===== config.mk =====
export PLATFORM = ihp-sg13g2
export DESIGN_NAME = if_fetch_queue
export DESIGN_NICKNAME = d
export VERILOG_FILES = /design/src/rtl/if_fetch_queue.sv
export SDC_FILE = /design/constraint.sdc
export NUM_CORES = 1
export LEC_CHECK = 0
export BUFFER_PORTS_ARGS = -buffer_cell sg13g2_buf_2
export CAP_MARGIN = 15
export CORE_MARGIN = 30
export CORE_UTILIZATION = 30
export DETAILED_ROUTE_END_ITERATION = 10
export SETUP_SLACK_MARGIN = 0.3
export SLEW_MARGIN = 20
export SYNTH_ARGS = -nofsm -noshare
export SYNTH_HDL_FRONTEND = slang
export SYNTH_SLANG_ARGS = --single-unit

===== constraint.sdc =====
create_clock -name clk_i -period 2.4 [get_ports clk_i]
set_clock_uncertainty 0.15 [all_clocks]
set_input_delay 0.36 -clock clk_i [delete_from_list [all_inputs] [get_ports clk_i]]
set_output_delay 0.36 -clock clk_i [all_outputs]
set_load 0.02 [all_outputs]

===== src/rtl/if_fetch_queue.sv =====
// -----------------------------------------------------------------------------
// if_fetch_queue
//
// Decoupled instruction-fetch front end. Holds the fetch PC and issues one
// word request at a time to instruction memory over a req/ack handshake.
// Returned words are buffered with their PC in a DEPTH-entry FIFO whose head
// feeds the IF/ID latch. A flush redirects the fetch PC and drops everything
// queued or in flight.
//
// Parameters
//   DEPTH     FIFO entries (power of two, >= 2)
//   RESET_PC  fetch PC after reset
//
// Ports
//   clk_i       clock, rising edge
//   rst_i       asynchronous active-high reset
//   flush_i     redirect to brTarget_i, discard queue and in-flight data
//   brTarget_i  redirect PC (bits [1:0] ignored)
//   stall_i     consumer not ready, head is held
//   memReq_o    instruction-memory request valid
//   memAddr_o   request byte address, stable while memReq_o=1
//   memAck_i    memory accepts request, memData_i valid same cycle
//   memData_i   returned instruction word
//   valid_o     head entry valid
//   inst_o      head instruction (NOP when empty)
//   PCInst_o    head PC (0 when empty)
// -----------------------------------------------------------------------------
module if_fetch_queue #(
  parameter int unsigned DEPTH    = 4,
  parameter logic [31:0] RESET_PC = 32'h0000_0000
) (
  input  logic        clk_i,
  input  logic        rst_i,
  input  logic        flush_i,
  input  logic [31:0] brTarget_i,
  input  logic        stall_i,
  output logic        memReq_o,
  output logic [31:0] memAddr_o,
  input  logic        memAck_i,
  input  logic [31:0] memData_i,
  output logic        valid_o,
  output logic [31:0] inst_o,
  output logic [31:0] PCInst_o
);

  localparam int unsigned    AW      = $clog2(DEPTH);
  localparam logic [AW+1:0]  DEPTH_L = (AW+2)'(DEPTH);
  localparam logic [31:0]    NOP     = 32'h0000_0013;

  typedef enum logic [1:0] {
    S_IDLE,
    S_WAIT,
    S_DISCARD
  } state_t;

  typedef struct packed {
    logic [31:0] pc;
    logic [31:0] inst;
  } entry_t;

  state_t        state, state_next;
  logic [31:0]   fetch_pc;
  logic [31:0]   req_addr;
  logic [AW:0]   count;
  logic [AW-1:0] rd_ptr, wr_ptr;
  entry_t        mem [DEPTH];
  entry_t        head;

  logic          pop, push, issue;
  logic [AW+1:0] level_idle, level_wait;
  logic [1:0]    br_align_unused;

  // Low target bits are architecturally zero for word-aligned fetch.
  assign br_align_unused = brTarget_i[1:0];

  assign valid_o = (count != '0);
  assign pop     = valid_o & ~stall_i & ~flush_i;
  assign push    = (state == S_WAIT) & memAck_i & ~flush_i;

  // Occupancy once this cycle's pop (and, in WAIT, the push) has landed.
  // A new request is only issued while this leaves a free slot, which is
  // what guarantees the FIFO can never be overfilled.
  assign level_idle = {1'b0, count} - (AW+2)'(pop);
  assign level_wait = level_idle + (AW+2)'(1);

  always_comb begin
    // NOTE: every signal assigned here gets a default first so no path
    // leaves it unassigned and no latch is inferred.
    state_next = state;
    issue      = 1'b0;
    unique case (state)
      S_IDLE: begin
        if (!flush_i && (level_idle < DEPTH_L)) begin
          issue      = 1'b1;
          state_next = S_WAIT;
        end
      end
      S_WAIT: begin
        if (flush_i) begin
          // Without an ack the address must stay on the bus until the
          // memory takes it; the returning word is then thrown away.
          state_next = memAck_i ? S_IDLE : S_DISCARD;
        end else if (memAck_i) begin
          if (level_wait < DEPTH_L) begin
            issue      = 1'b1;
            state_next = S_WAIT;
          end else begin
            state_next = S_IDLE;
          end
        end
      end
      S_DISCARD: begin
        if (memAck_i) state_next = S_IDLE;
      end
      default: state_next = S_IDLE;
    endcase
  end

  // NOTE: sequential state uses non-blocking assignments so every register
  // samples the pre-edge values, independent of statement order.
  always_ff @(posedge clk_i or posedge rst_i) begin
    if (rst_i) begin
      state    <= S_IDLE;
      fetch_pc <= RESET_PC;
      req_addr <= '0;
      count    <= '0;
      rd_ptr   <= '0;
      wr_ptr   <= '0;
    end else begin
      state <= state_next;

      if (flush_i) begin
        fetch_pc <= {brTarget_i[31:2], 2'b00};
      end else if (issue) begin
        fetch_pc <= fetch_pc + 32'd4;
      end

      if (issue) req_addr <= fetch_pc;

      if (flush_i) begin
        count  <= '0;
        rd_ptr <= '0;
        wr_ptr <= '0;
      end else begin
        if (push) wr_ptr <= wr_ptr + AW'(1);
        if (pop)  rd_ptr <= rd_ptr + AW'(1);
        count <= count + (AW+1)'(push) - (AW+1)'(pop);
      end
    end
  end

  // NOTE: the storage array has no reset; an entry is only ever read after
  // it has been written, because valid_o is derived from count.
  always_ff @(posedge clk_i) begin
    if (push) mem[wr_ptr] <= '{pc: req_addr, inst: memData_i};
  end

  assign head      = mem[rd_ptr];
  assign memReq_o  = (state != S_IDLE);
  assign memAddr_o = req_addr;
  assign inst_o    = valid_o ? head.inst : NOP;
  assign PCInst_o  = valid_o ? head.pc   : 32'h0000_0000;

endmodule

=== Yosys cells after proc, flatten, opt, wreduce, memory -nomap -nowiden ===
Memory sizes are Yosys's and may differ from the RTL's.
Index checks and enable logic that the tools add are counted.

* Add/subtract/negate cells: 7
* Order comparisons: 2
* Equality and inequality tests: 5
* Mux-type cells: 23
* Bitwise operators: 6
* Reduce and logical (&&, ||, !) cells: 9

{| class="wikitable"
|+ Operator list
! cell !! count
|-
| $mux W32 || 4
|-
| $add A32 B3 Y32 const B || 1
|-
| $mux W2 || 9
|-
| $lt A4 B3 Y1 const B || 2
|-
| $reduce_bool A2 Y1 || 4
|-
| $mux W1 || 7
|-
| $pmux W2 S3 || 1
|-
| $add A2 B1 Y2 const B || 2
|-
| $add A4 B1 Y4 const B || 1
|-
| $and A1 B1 Y1 || 4
|-
| $ne A2 B2 Y1 const B || 2
|-
| $sub A3 B1 Y4 || 1
|-
| $add A3 B1 Y3 || 1
|-
| $mux W3 || 1
|-
| $ne A3 B3 Y1 const B || 1
|-
| $reduce_and A3 Y1 || 1
|-
| $reduce_bool A3 Y1 || 1
|-
| $sub A3 B1 Y3 || 1
|-
| $eq A2 B1 Y1 const B || 1
|-
| $eq A2 B2 Y1 const B || 1
|-
| $logic_not A2 Y1 || 1
|-
| $not A1 Y1 || 2
|-
| $pmux W1 S2 || 1
|-
| $logic_and A1 B1 Y1 || 1
|-
| $logic_not A1 Y1 || 1
|}

* Flip-flop bits (word level): 73
* Bits in writable memories: 256
* Bits of input ports: 69
* Output and inout bits: 98
* Word-level logic and storage cells: 59
* Memories: 1

{| class="wikitable"
|+ Memory list
! memory !! words !! bits a word !! rd ports !! clocked after Yosys merged registers in !! write ports !! line !! text
|-
| mem || 4 || 64 || 1 || 0 || 1 || 66 || <nowiki>entry_t mem [DEPTH];</nowiki>
|}

=== Logic depth before layout (Yosys ltp) ===
Gate-level depths: netlist (run 1).

* Word-level depth: 12
* Depth in mapped cells: 10

=== Worst setup path after synthesis (run 1) ===
OpenSTA, ideal clock, no wires.

* Path type: flip-flop to output port
* From: register rd_ptr[0]
* To: output port PCInst_o[16]
* Arrival: 1188 ps
* Data required time: 1890 ps
* Path slack: 702 ps
* Cell stages (with the launch flop): 5
* Cell sequence: dfrbpq_1 buf_1 buf_1 mux4_1 nor2b_1

* Word-level cells in the longest chain between the ends: 2

{| class="wikitable"
|+ Ends and longest elaborated chain
! what !! line !! text
|-
| start, declared || 65 || <nowiki>logic [AW-1:0] rd_ptr, wr_ptr;</nowiki>
|-
| start signal, assigned || 146 || <nowiki>if (pop) rd_ptr <= rd_ptr + AW'(1);</nowiki>
|-
| $mem_v2 Z4 W64 || -- ||
|-
| $mux W32 || 162 || <nowiki>assign PCInst_o = valid_o ? head.pc : 32'h0000_0000;</nowiki>
|-
| end, declared || 43 || <nowiki>output logic [31:0] PCInst_o</nowiki>
|}

Every way passes these cells.

=== Final worst setup path (run 1) ===
* From: register rd_ptr[0]
* To: output port PCInst_o[12]

The elaborated chain is that of the path after synthesis.

==> results of run 1 <==
[per-layer routing]
| layer | wire [um] | share of wire (%) | vias to the layer above | track usage, % |
|---|---|---|---|---|
| Metal5 | 0 | 0 | - | 0 |
| Metal4 | 296 | 0.57 | 0 | 0 |
| Metal3 | 29640 | 57 | 62 | 10.94 |
| Metal2 | 22110 | 42 | 4017 | 9.990 |
| Metal1 | - | - | 4793 | - |
[synthesized netlist by cell type]
cell type  count  area, um2
mux4_1        62       2362
a21o_1         6      76.20
or2_1          8      72.58
buf_8          3      70.76
nand2b_1      10      90.72
nor3_2         2      32.66
nor2_1        19      137.9
a21oi_1       16      145.2
buf_2         35      317.5
buf_1         46      333.8
tielo          1      7.258
and2_1         1      9.072
and4_1         4      58.06
xnor2_1        8      116.1
tiehi          1      7.258
xor2_1         9      130.6
nand4_1       11      119.8
nand3b_1       2      25.40
nor2b_1       67      607.8
nand2_1       43      312.1
or3_1          2      25.40
nor4_2         1      21.77
nor4_1         1      10.89
mux2_1       269       4881
and3_1         3      38.10
o21ai_1       41      372.0
nor3_1        10      90.72
inv_1         13      70.76
nand3_1       14      127.0
buf_4          7      101.6
dfrbpq_1     317      15530
a22oi_1       13      141.0
[sequential cells by signal, indices dropped and copies added (netlist names)]
| signal | cells |
|---|---|
| rd_ptr | 2 |
| memAddr_o | 30 |
| state | 2 |
| count | 3 |
| fetch_pc | 30 |
| wr_ptr | 2 |
| mem | 248 |
[worst paths after layout]
kind | start | endpoint | slack [ns]
max reg2reg | state[1] | mem[2][14] | 0.62
max | rd_ptr[0] | PCInst_o[12] | 0.45
min in group asynchronous | rst_i | fetch_pc[12] | 0.24
min reg2reg | mem[3][34] | mem[3][34] | 0.15
min | memAck_i | state[1] | 0.08
max in group asynchronous | rst_i | memAddr_o[28] | 1.23
[power by group through the flow]
stage	Sequential, W	Combinational, W	Clock [W]
final	0.00889	0.00193	0.00453
after global routing	0.00898	0.00210	0.00476
after CTS	0.00890	0.00196	0.00458
after detailed placement	0.00896	0.00194	0
after global placement	0.00892	0.00192	0
after floorplan	0.00882	0.00138	0
[metrics by stage]
| stage | utilization, % | total power (W) | setup slack (ns) | std cells |
|---|---|---|---|---|
| after floorplan | - | 0.01020 | 0.4778 | 1295 |
| after global placement | 34.13 | 0.01084 | 0.3492 | 1481 |
| after detailed placement | 34.14 | 0.01090 | 0.1977 | 1482 |
| after CTS | 36.73 | 0.01544 | 0.2982 | 1533 |
| after global routing | 36.76 | 0.01585 | 0.3010 | 1533 |
| final | 36.76 | 0.01535 | 0.4480 | 1533 |
[timing repair]
| action | CTS | global route |
|---|---|---|
| endpoints found under the setup margin | 39 | 27 |
| pin swaps | 0 | 0 |
| cloned | 0 | 0 |
| hold endpoints to repair | 0 | 0 |
| resized for setup | 7 | 5 |
[final cells by class]
cell class | instances | area [um2] | share of cell area (%)
clock inverter | 2 | 12.70 | 0.03950
timing repair buffer | 278 | 2475 | 7.697
clock buffer | 49 | 2223 | 6.913
inverter | 13 | 70.76 | 0.2201
tie | 252 | 1829 | 5.688
multi-input combinational | 622 | 10010 | 31.14
sequential | 317 | 15530 | 48.30
[worst max-delay path: cells and delay by family (launching register included)]
family | cells | cell delay, ns
buffers and inverters | 4 | 0.52
DFF | 1 | 0.27
muxes | 1 | 0.28
and+or+nand+nor | 1 | 0.09
[kinds of logic (layout without fill, tap and decap cells)]
family | count (synthesis) | count (layout) | synth area share, %
compound gates | 76 | 76 | 2.777
xor+xnor | 17 | 17 | 0.9332
buf+inv | 104 | 342 | 3.383
flops | 317 | 317 | 58.73
mux | 331 | 331 | 27.39
other cells | 2 | 252 | 0.05489
simple gates | 198 | 198 | 6.731
[layout by cell type, fill, tap and decap left out, types with 9 or more instances in the layout]
cell,synthesis,final
buf_2,35,181
a22oi_1,13,13
nand4_1,11,11
buf_1,46,88
buf_16,0,49
inv_1,13,14
a21oi_1,16,16
dfrbpq_1,317,316
mux2_1,269,269
tiehi,1,248
nand2_1,43,43
xor2_1,9,9
nor2_1,19,19
nor2b_1,67,67
nor3_1,10,9
mux4_1,62,62
nand2b_1,10,10
o21ai_1,41,41
nand3_1,14,14
==> impl_metrics.env, run 1 <==
export IMPL_worstPathRequired_ns=1.89
export IMPL_vias_per_cell=5.787
export IMPL_whs_path_depth=2
export IMPL_cts_root_buf="buf_16"
export IMPL_diodes=0
export IMPL_finalCriticalPeriod_ns=1.952
export IMPL_row_count=78
export IMPL_dr_pass1_iters=4
export IMPL_sw_frac_of_total_pct=17.94
export IMPL_clkTransAtPathRegs_ns=0.03
export IMPL_status="completed"
export IMPL_core_area_um2=87460
export IMPL_p_sw_w=0.002754
export IMPL_routed_wl_mm=52.05
export IMPL_p_leak_nw=3675
export IMPL_relSlewSlack_pct=80.78
export IMPL_dr_first_iter_drc_count=380
export IMPL_clockBufferDepth=3
export IMPL_clock_sinks=317
export IMPL_antenna_found_initial=0
export IMPL_syn_inst=1045
export IMPL_maxCapViolCount=0
export IMPL_finalSetupViolations=0
export IMPL_nWellTaps=0
export IMPL_num_vias=8872
export IMPL_p_seq_share_pct=57.9
export IMPL_drive_gt1_share_pct=15.98
export IMPL_port_buffers=160
export IMPL_finalCritPeriodShare_pct=81.33
export IMPL_wl_per_cell_um=33.95
export IMPL_drv_slew=0
export IMPL_pwr_share_comb_pct=12.6
export IMPL_fmax_ghz=0.5123
export IMPL_grt_overflow_total=0
export IMPL_fillers=5261
export IMPL_grt_max_degree=9
export IMPL_crit_slowest_cell="mux4_1"
export IMPL_die_y_um=356.9
export IMPL_crit_path_frequent_cell="buf_2"
export IMPL_crit_fanout=8
export IMPL_dieWidth_um=356.9
export IMPL_cts_setup_buffers=0
export IMPL_intPower_w=0.01259
export IMPL_r2r_cells=7
export IMPL_cp_arrival_ns=1.44
export IMPL_power_clock_fraction_pct=29.5
export IMPL_postRouteAntennaNets=0
export IMPL_gp_congestion=0.5525
export IMPL_critical_path_max_stage_delay_ns=0.28
export IMPL_cp_start_kind="register"
export IMPL_dp_hpwl_mm=40.67
export IMPL_synth_seq_area_share_pct=58.73
export IMPL_crit_type="reg -> out"
export IMPL_fin_nets=1602
export IMPL_syn_area_um2=26440
export IMPL_power_density_nw_per_um2=477.3
export IMPL_crit_chain="buf_8 > buf_4 > buf_2 > mux4_1 > nor2b_1 > buf_2"
export IMPL_cts_htree_levels=3
export IMPL_worstSetupEndpointType="output port"
export IMPL_grt_pass1_vias=10163
export IMPL_fin_area_um2=32150
export IMPL_worst_pin_slew_ns=0.4818
export IMPL_report_final_hold_viol_count=0
export IMPL_yosysUniqueCellTypes=32
export IMPL_cts_tree="built"
export IMPL_die_area_um2=127400
export IMPL_fin_setup_tns_ns=0
export IMPL_rsz0062_at_grt="false"
export IMPL_drv_fanout=0
export IMPL_yosys_warnings=1
export IMPL_ir_worst_vdd_uv=10140
export IMPL_numCtsBuffers=49
export IMPL_hold_slack_ns=0.08265
export IMPL_placed_area_um2=29860
export IMPL_hold_buffers=0
export IMPL_start_util_pct=30.23
export IMPL_grt_pass1_wl_mm=77.21
export IMPL_ys_seq_elements=317
export IMPL_hold_class="in -> reg"
export IMPL_io_pins=167
export IMPL_drc=0
export IMPL_synth_avg_cell_area_um2=25.30
export IMPL_grt_total_usage_pct=5.278
export IMPL_clock_latency_ns=0.27
export IMPL_syn2layout_area_growth_pct=21.59
No activity file was read; power rests on OpenSTA's default activity.
==> run 2: changes to the inputs <==
- clock period: 2.4 -> 1.7 ns (I/O delays scaled with it)
==> impl_metrics.env, run 2 (synthesis results as in run 1) <==
export IMPL_status="completed"
export IMPL_hold_class="in -> reg"
export IMPL_clockBufferDepth=3
export IMPL_critical_path_max_stage_delay_ns=0.27
export IMPL_wl_per_cell_um=33.96
export IMPL_numCtsBuffers=49
export IMPL_metal3_length_mm=30.63
export IMPL_row_count=78
export IMPL_final_cell_mix="dfrbpq_1, mux2_1, tiehi, buf_2, buf_16"
export IMPL_gp_congestion=0.5483
export IMPL_crit_path_frequent_cell="buf_8"
export IMPL_crit_slowest_cell="mux4_1"
export IMPL_port_buffers=160
export IMPL_crit_fanout=8
export IMPL_r2r_start="count[1]"
export IMPL_crit_buf_inv=3
export IMPL_finalSetupViolations=0
export IMPL_critical_path_top_delay_family="buffers and inverters"
export IMPL_cp_start_kind="register"
export IMPL_regMostFlops="mem"
export IMPL_worstPathRequired_ns=1.29
export IMPL_die_area_um2=127400
export IMPL_grt_pass1_vias=10517
export IMPL_clock_sinks=317
export IMPL_syn2layout_area_growth_pct=37.35
export IMPL_cts_tree="built"
export IMPL_fmax_ghz=0.6160
export IMPL_crit_start="rd_ptr[0]"
export IMPL_finalCriticalPeriod_ns=1.623
export IMPL_ir_worst_vdd_uv=10440
export IMPL_p_leak_nw=3540
export IMPL_drv_slew=0
export IMPL_rsz0062_at_grt="true"
export IMPL_final_common_cell="dfrbpq_1"
export IMPL_start_util_pct=30.23
export IMPL_metal2_length_mm=24.82
export IMPL_cts_htree_levels=3
export IMPL_drc=0
export IMPL_clkTransAtPathRegs_ns=0.02
export IMPL_grt_overflow_total=0
export IMPL_drv_fanout=0
export IMPL_report_final_hold_viol_count=0
export IMPL_dr_pass1_iters=4
export IMPL_grt_total_usage_pct=5.510
export IMPL_cts_root_buf="buf_16"
export IMPL_relSlewSlack_pct=90.23
export IMPL_crit_chain="buf_8 > buf_8 > mux4_1 > nor2b_1 > buf_2"
export IMPL_finalCritPeriodShare_pct=95.49
export IMPL_crit_type="reg -> out"
export IMPL_total_power_w=0.02245
export IMPL_largest_reg_flops=248
export IMPL_cp_endpoint="inst_o[14]"
export IMPL_dp_cells=1502
export IMPL_dieWidth_um=356.9
export IMPL_wl_metal4_um=394
export IMPL_power_density_nw_per_um2=618.1
export IMPL_grt_max_degree=9
export IMPL_num_vias=9432
export IMPL_cp_arrival_ns=1.22
export IMPL_die_y_um=356.9
export IMPL_core_area_um2=87460
export IMPL_hold_slack_ns=0.05056
export IMPL_fin_setup_tns_ns=0
export IMPL_worstSetupEndpointType="output port"
export IMPL_io_pins=167
export IMPL_vias_per_cell=5.734
export IMPL_grt_pass1_wl_mm=80.51
export IMPL_final_cells=1645
export IMPL_worst_r2r_endpoint="fetch_pc[28]"
export IMPL_nWellTaps=0
export IMPL_fin_nets=1715
export IMPL_dp_hpwl_mm=41.58
export IMPL_crit_cells=5
export IMPL_worst_pin_slew_ns=0.2449
export IMPL_postRouteAntennaNets=0
export IMPL_clock_latency_ns=0.27
export IMPL_antenna_found_initial=0
export IMPL_routed_wl_mm=55.86
export IMPL_dr_first_iter_drc_count=350
export IMPL_diodes=0
export IMPL_maxCapViolCount=0
export IMPL_r2r_cells=11
export IMPL_r2r_setup_slack_ns=0.24
export IMPL_drive_gt1_share_pct=26.93
-- run 2: final cells by class --
class,instances,area [um2]
repair buffers,391,6320
flip-flops and latches,317,15570
fillers,4961,51140
multi-input cells,622,10280
clock buffers,50,2246
inverters,13,74.39
tie cells,252,1829
-- run 2: through the flow --
stage                     instance area, um2  util [%]  setup slack (ns)
after floorplan                        28420         -            0.1070
after global placement                 30350     34.70          -0.04088
after detailed placement               30350     34.70           -0.1183
after CTS                              33840     38.69           0.02749
after global routing                   36320     41.53          -0.02836
final                                  36320     41.53           0.07669
-- run 2: report_power, final --
part,switching [W],internal (W)
registers,0.000634,0.0119
logic,0.00121,0.00221
clock network,0.00221,0.00424
total,0.00406,0.0184
-- run 2: how the worst min path moves through the flow --
stage | from | to | slack [ns] | depth (start not counted)
after floorplan | mem[3][34] | mem[3][34] | 0.11 | 2
after global placement | mem[3][34] | mem[3][34] | 0.13 | 2
after detailed placement | mem[3][34] | mem[3][34] | 0.14 | 2
after CTS | memData_i[31] | mem[2][31] | 0.005 | 2
after global routing | memData_i[21] | mem[3][21] | 0.006 | 2
final | memData_i[21] | mem[3][21] | 0.05 | 2
-- run 2: repair_timing --
action / 4_1_cts / 5_1_grt
pin swaps: 15 / 32
cloned: 0 / 0
resized for setup: 131 / 208
setup buffers: 26 / 54
endpoints found under the setup margin: 328 / 275
hold buffers: 13 / 0
endpoints found under the hold margin: 13 / 0
-- run 2: per-layer routing --
metal,up-vias,share of wire (%),track usage [%]
Metal3,84,55,11.32
Metal2,4326,44,10.56
Metal4,2,0.71,0
Metal5,-,0.025,0
Metal1,5020,-,-
==> run 3: changes to the inputs <==
- CORE_MARGIN: 30 -> unset
==> impl_metrics.env, run 3 (synthesis results as in run 1) <==
export IMPL_status="completed"
export IMPL_row_count=78
export IMPL_finalCriticalPeriod_ns=1.592
export IMPL_dr_pass1_iters=4
export IMPL_cts_htree_levels=3
export IMPL_diodes=0
export IMPL_finalSetupViolations=0
export IMPL_drive_gt1_share_pct=25.91
export IMPL_clock_sinks=317
export IMPL_nWellTaps=0
export IMPL_drv_slew=0
export IMPL_grt_pass1_vias=10311
export IMPL_crit_fanout=6
export IMPL_crit_type="reg -> out"
export IMPL_regMostFlops="mem"
export IMPL_final_common_cell="dfrbpq_1"
export IMPL_finalCritPeriodShare_pct=93.64
export IMPL_io_pins=167
export IMPL_grt_overflow_total=0
export IMPL_placed_area_um2=30460
export IMPL_clock_latency_ns=0.27
export IMPL_fmax_ghz=0.6282
export IMPL_grt_max_degree=9
export IMPL_die_y_um=331.9
export IMPL_fin_nets=1745
export IMPL_clkTransAtPathRegs_ns=0.03
export IMPL_dieWidth_um=331.9
export IMPL_wl_per_cell_um=31.93
export IMPL_start_util_pct=30.28
export IMPL_hold_class="in -> reg"
export IMPL_cp_start_kind="register"
export IMPL_routed_wl_mm=53.48
export IMPL_fin_setup_tns_ns=0
export IMPL_dp_cells=1520
export IMPL_largest_reg_flops=248
export IMPL_grt_pass1_wl_mm=78.90
export IMPL_drv_fanout=0
export IMPL_fillers=5020
export IMPL_numCtsBuffers=49
export IMPL_maxCapViolCount=0
export IMPL_power_density_nw_per_um2=618.7
export IMPL_worstPathRequired_ns=1.29
export IMPL_ir_worst_vdd_uv=13870
export IMPL_cts_tree="built"
export IMPL_drc=0
export IMPL_gp_congestion=0.5372
export IMPL_report_final_hold_viol_count=0
export IMPL_cts_root_buf="buf_16"
export IMPL_core_area_um2=87320
export IMPL_fin_area_um2=36210
export IMPL_multi_input_area_um2=10270
export IMPL_die_area_um2=110200
export IMPL_num_vias=9465
export IMPL_finish_utilization_pct=41.47
export IMPL_postRouteAntennaNets=0
export IMPL_worstSetupEndpointType="output port"
export IMPL_dr_first_iter_drc_count=362
export IMPL_cp_arrival_ns=1.19
export IMPL_register_area_um2=15560
export IMPL_antenna_found_initial=0
export IMPL_grt_total_usage_pct=6.159
export IMPL_rsz0062_at_grt="true"
export IMPL_final_cells=1675
export IMPL_clockBufferDepth=3
export IMPL_p_leak_nw=3519
export IMPL_total_power_w=0.02240
export IMPL_dp_hpwl_mm=39.52
export IMPL_relSlewSlack_pct=90.08
export IMPL_syn2layout_area_growth_pct=36.93
export IMPL_worst_pin_slew_ns=0.2488
export IMPL_final_cell_mix="dfrbpq_1, mux2_1, tiehi, buf_2, buf_1"
export IMPL_vias_per_cell=5.651
export IMPL_port_buffers=160
run 3: metrics by stage:
stage | hold WS, ns | worst slack [ns]
final | 0.03385 | 0.1082
after global routing | 0.003669 | 0.002908
after CTS | 0.0009320 | 0.04245
after detailed placement | 0.1406 | -0.01044
after global placement | 0.1297 | 0.02397
after floorplan | 0.1125 | 0.1070
run 3: final cells by class:
type,count,share of cell area [%]
Timing Repair Buffer,421,17.16
Tie cell,252,5.051
Sequential cell,317,42.97
Clock buffer,50,6.204
Inverter,13,0.2355
Multi-Input combinational cell,622,28.38
run 3: per-layer routing:
layer | part of all wire [%] | wire [um] | up-vias | GRT usage, %
Metal5 | 0 | 0 | - | 0
Metal4 | 1.1 | 581 | 0 | 0.04214
Metal3 | 46 | 24670 | 99 | 10.51
Metal2 | 53 | 28230 | 4263 | 14.42
Metal1 | - | - | 5103 | -
run 3: path summary, 6_finish.rpt:
kind	from	cells past startpoint	endpoint	slack [ns]
worst max register to register	state[1]	10	fetch_pc[15]	0.19
max in group asynchronous	rst_i	4	memAddr_o[7]	0.84
worst max-delay path	rd_ptr[0]	6	inst_o[28]	0.11
worst min-delay path	brTarget_i[3]	3	fetch_pc[3]	0.03
worst min register to register	mem[3][63]	2	mem[3][63]	0.15
min in group asynchronous	rst_i	2	fetch_pc[13]	0.06
run 3: power by group:
group          internal, W  total, W  switching (W)
Clock              0.00424   0.00649        0.00225
Combinational      0.00219   0.00331        0.00112
Sequential          0.0119    0.0126       0.000662
run 3: timing repair:
item	in CTS	in global routing
setup buffers	33	53
resized for setup	127	175
endpoints found under the hold margin	21	0
hold buffers	19	0
endpoints found under the setup margin	291	280
pin swaps	16	31
run 3: worst max-delay path, stage by stage (launching register included):
cell,delay (ns)
dfrbpq_2,0.21
buf_16,0.09
buf_1,0.08
buf_8,0.08
mux4_1,0.21
nor2b_1,0.11
buf_4,0.12
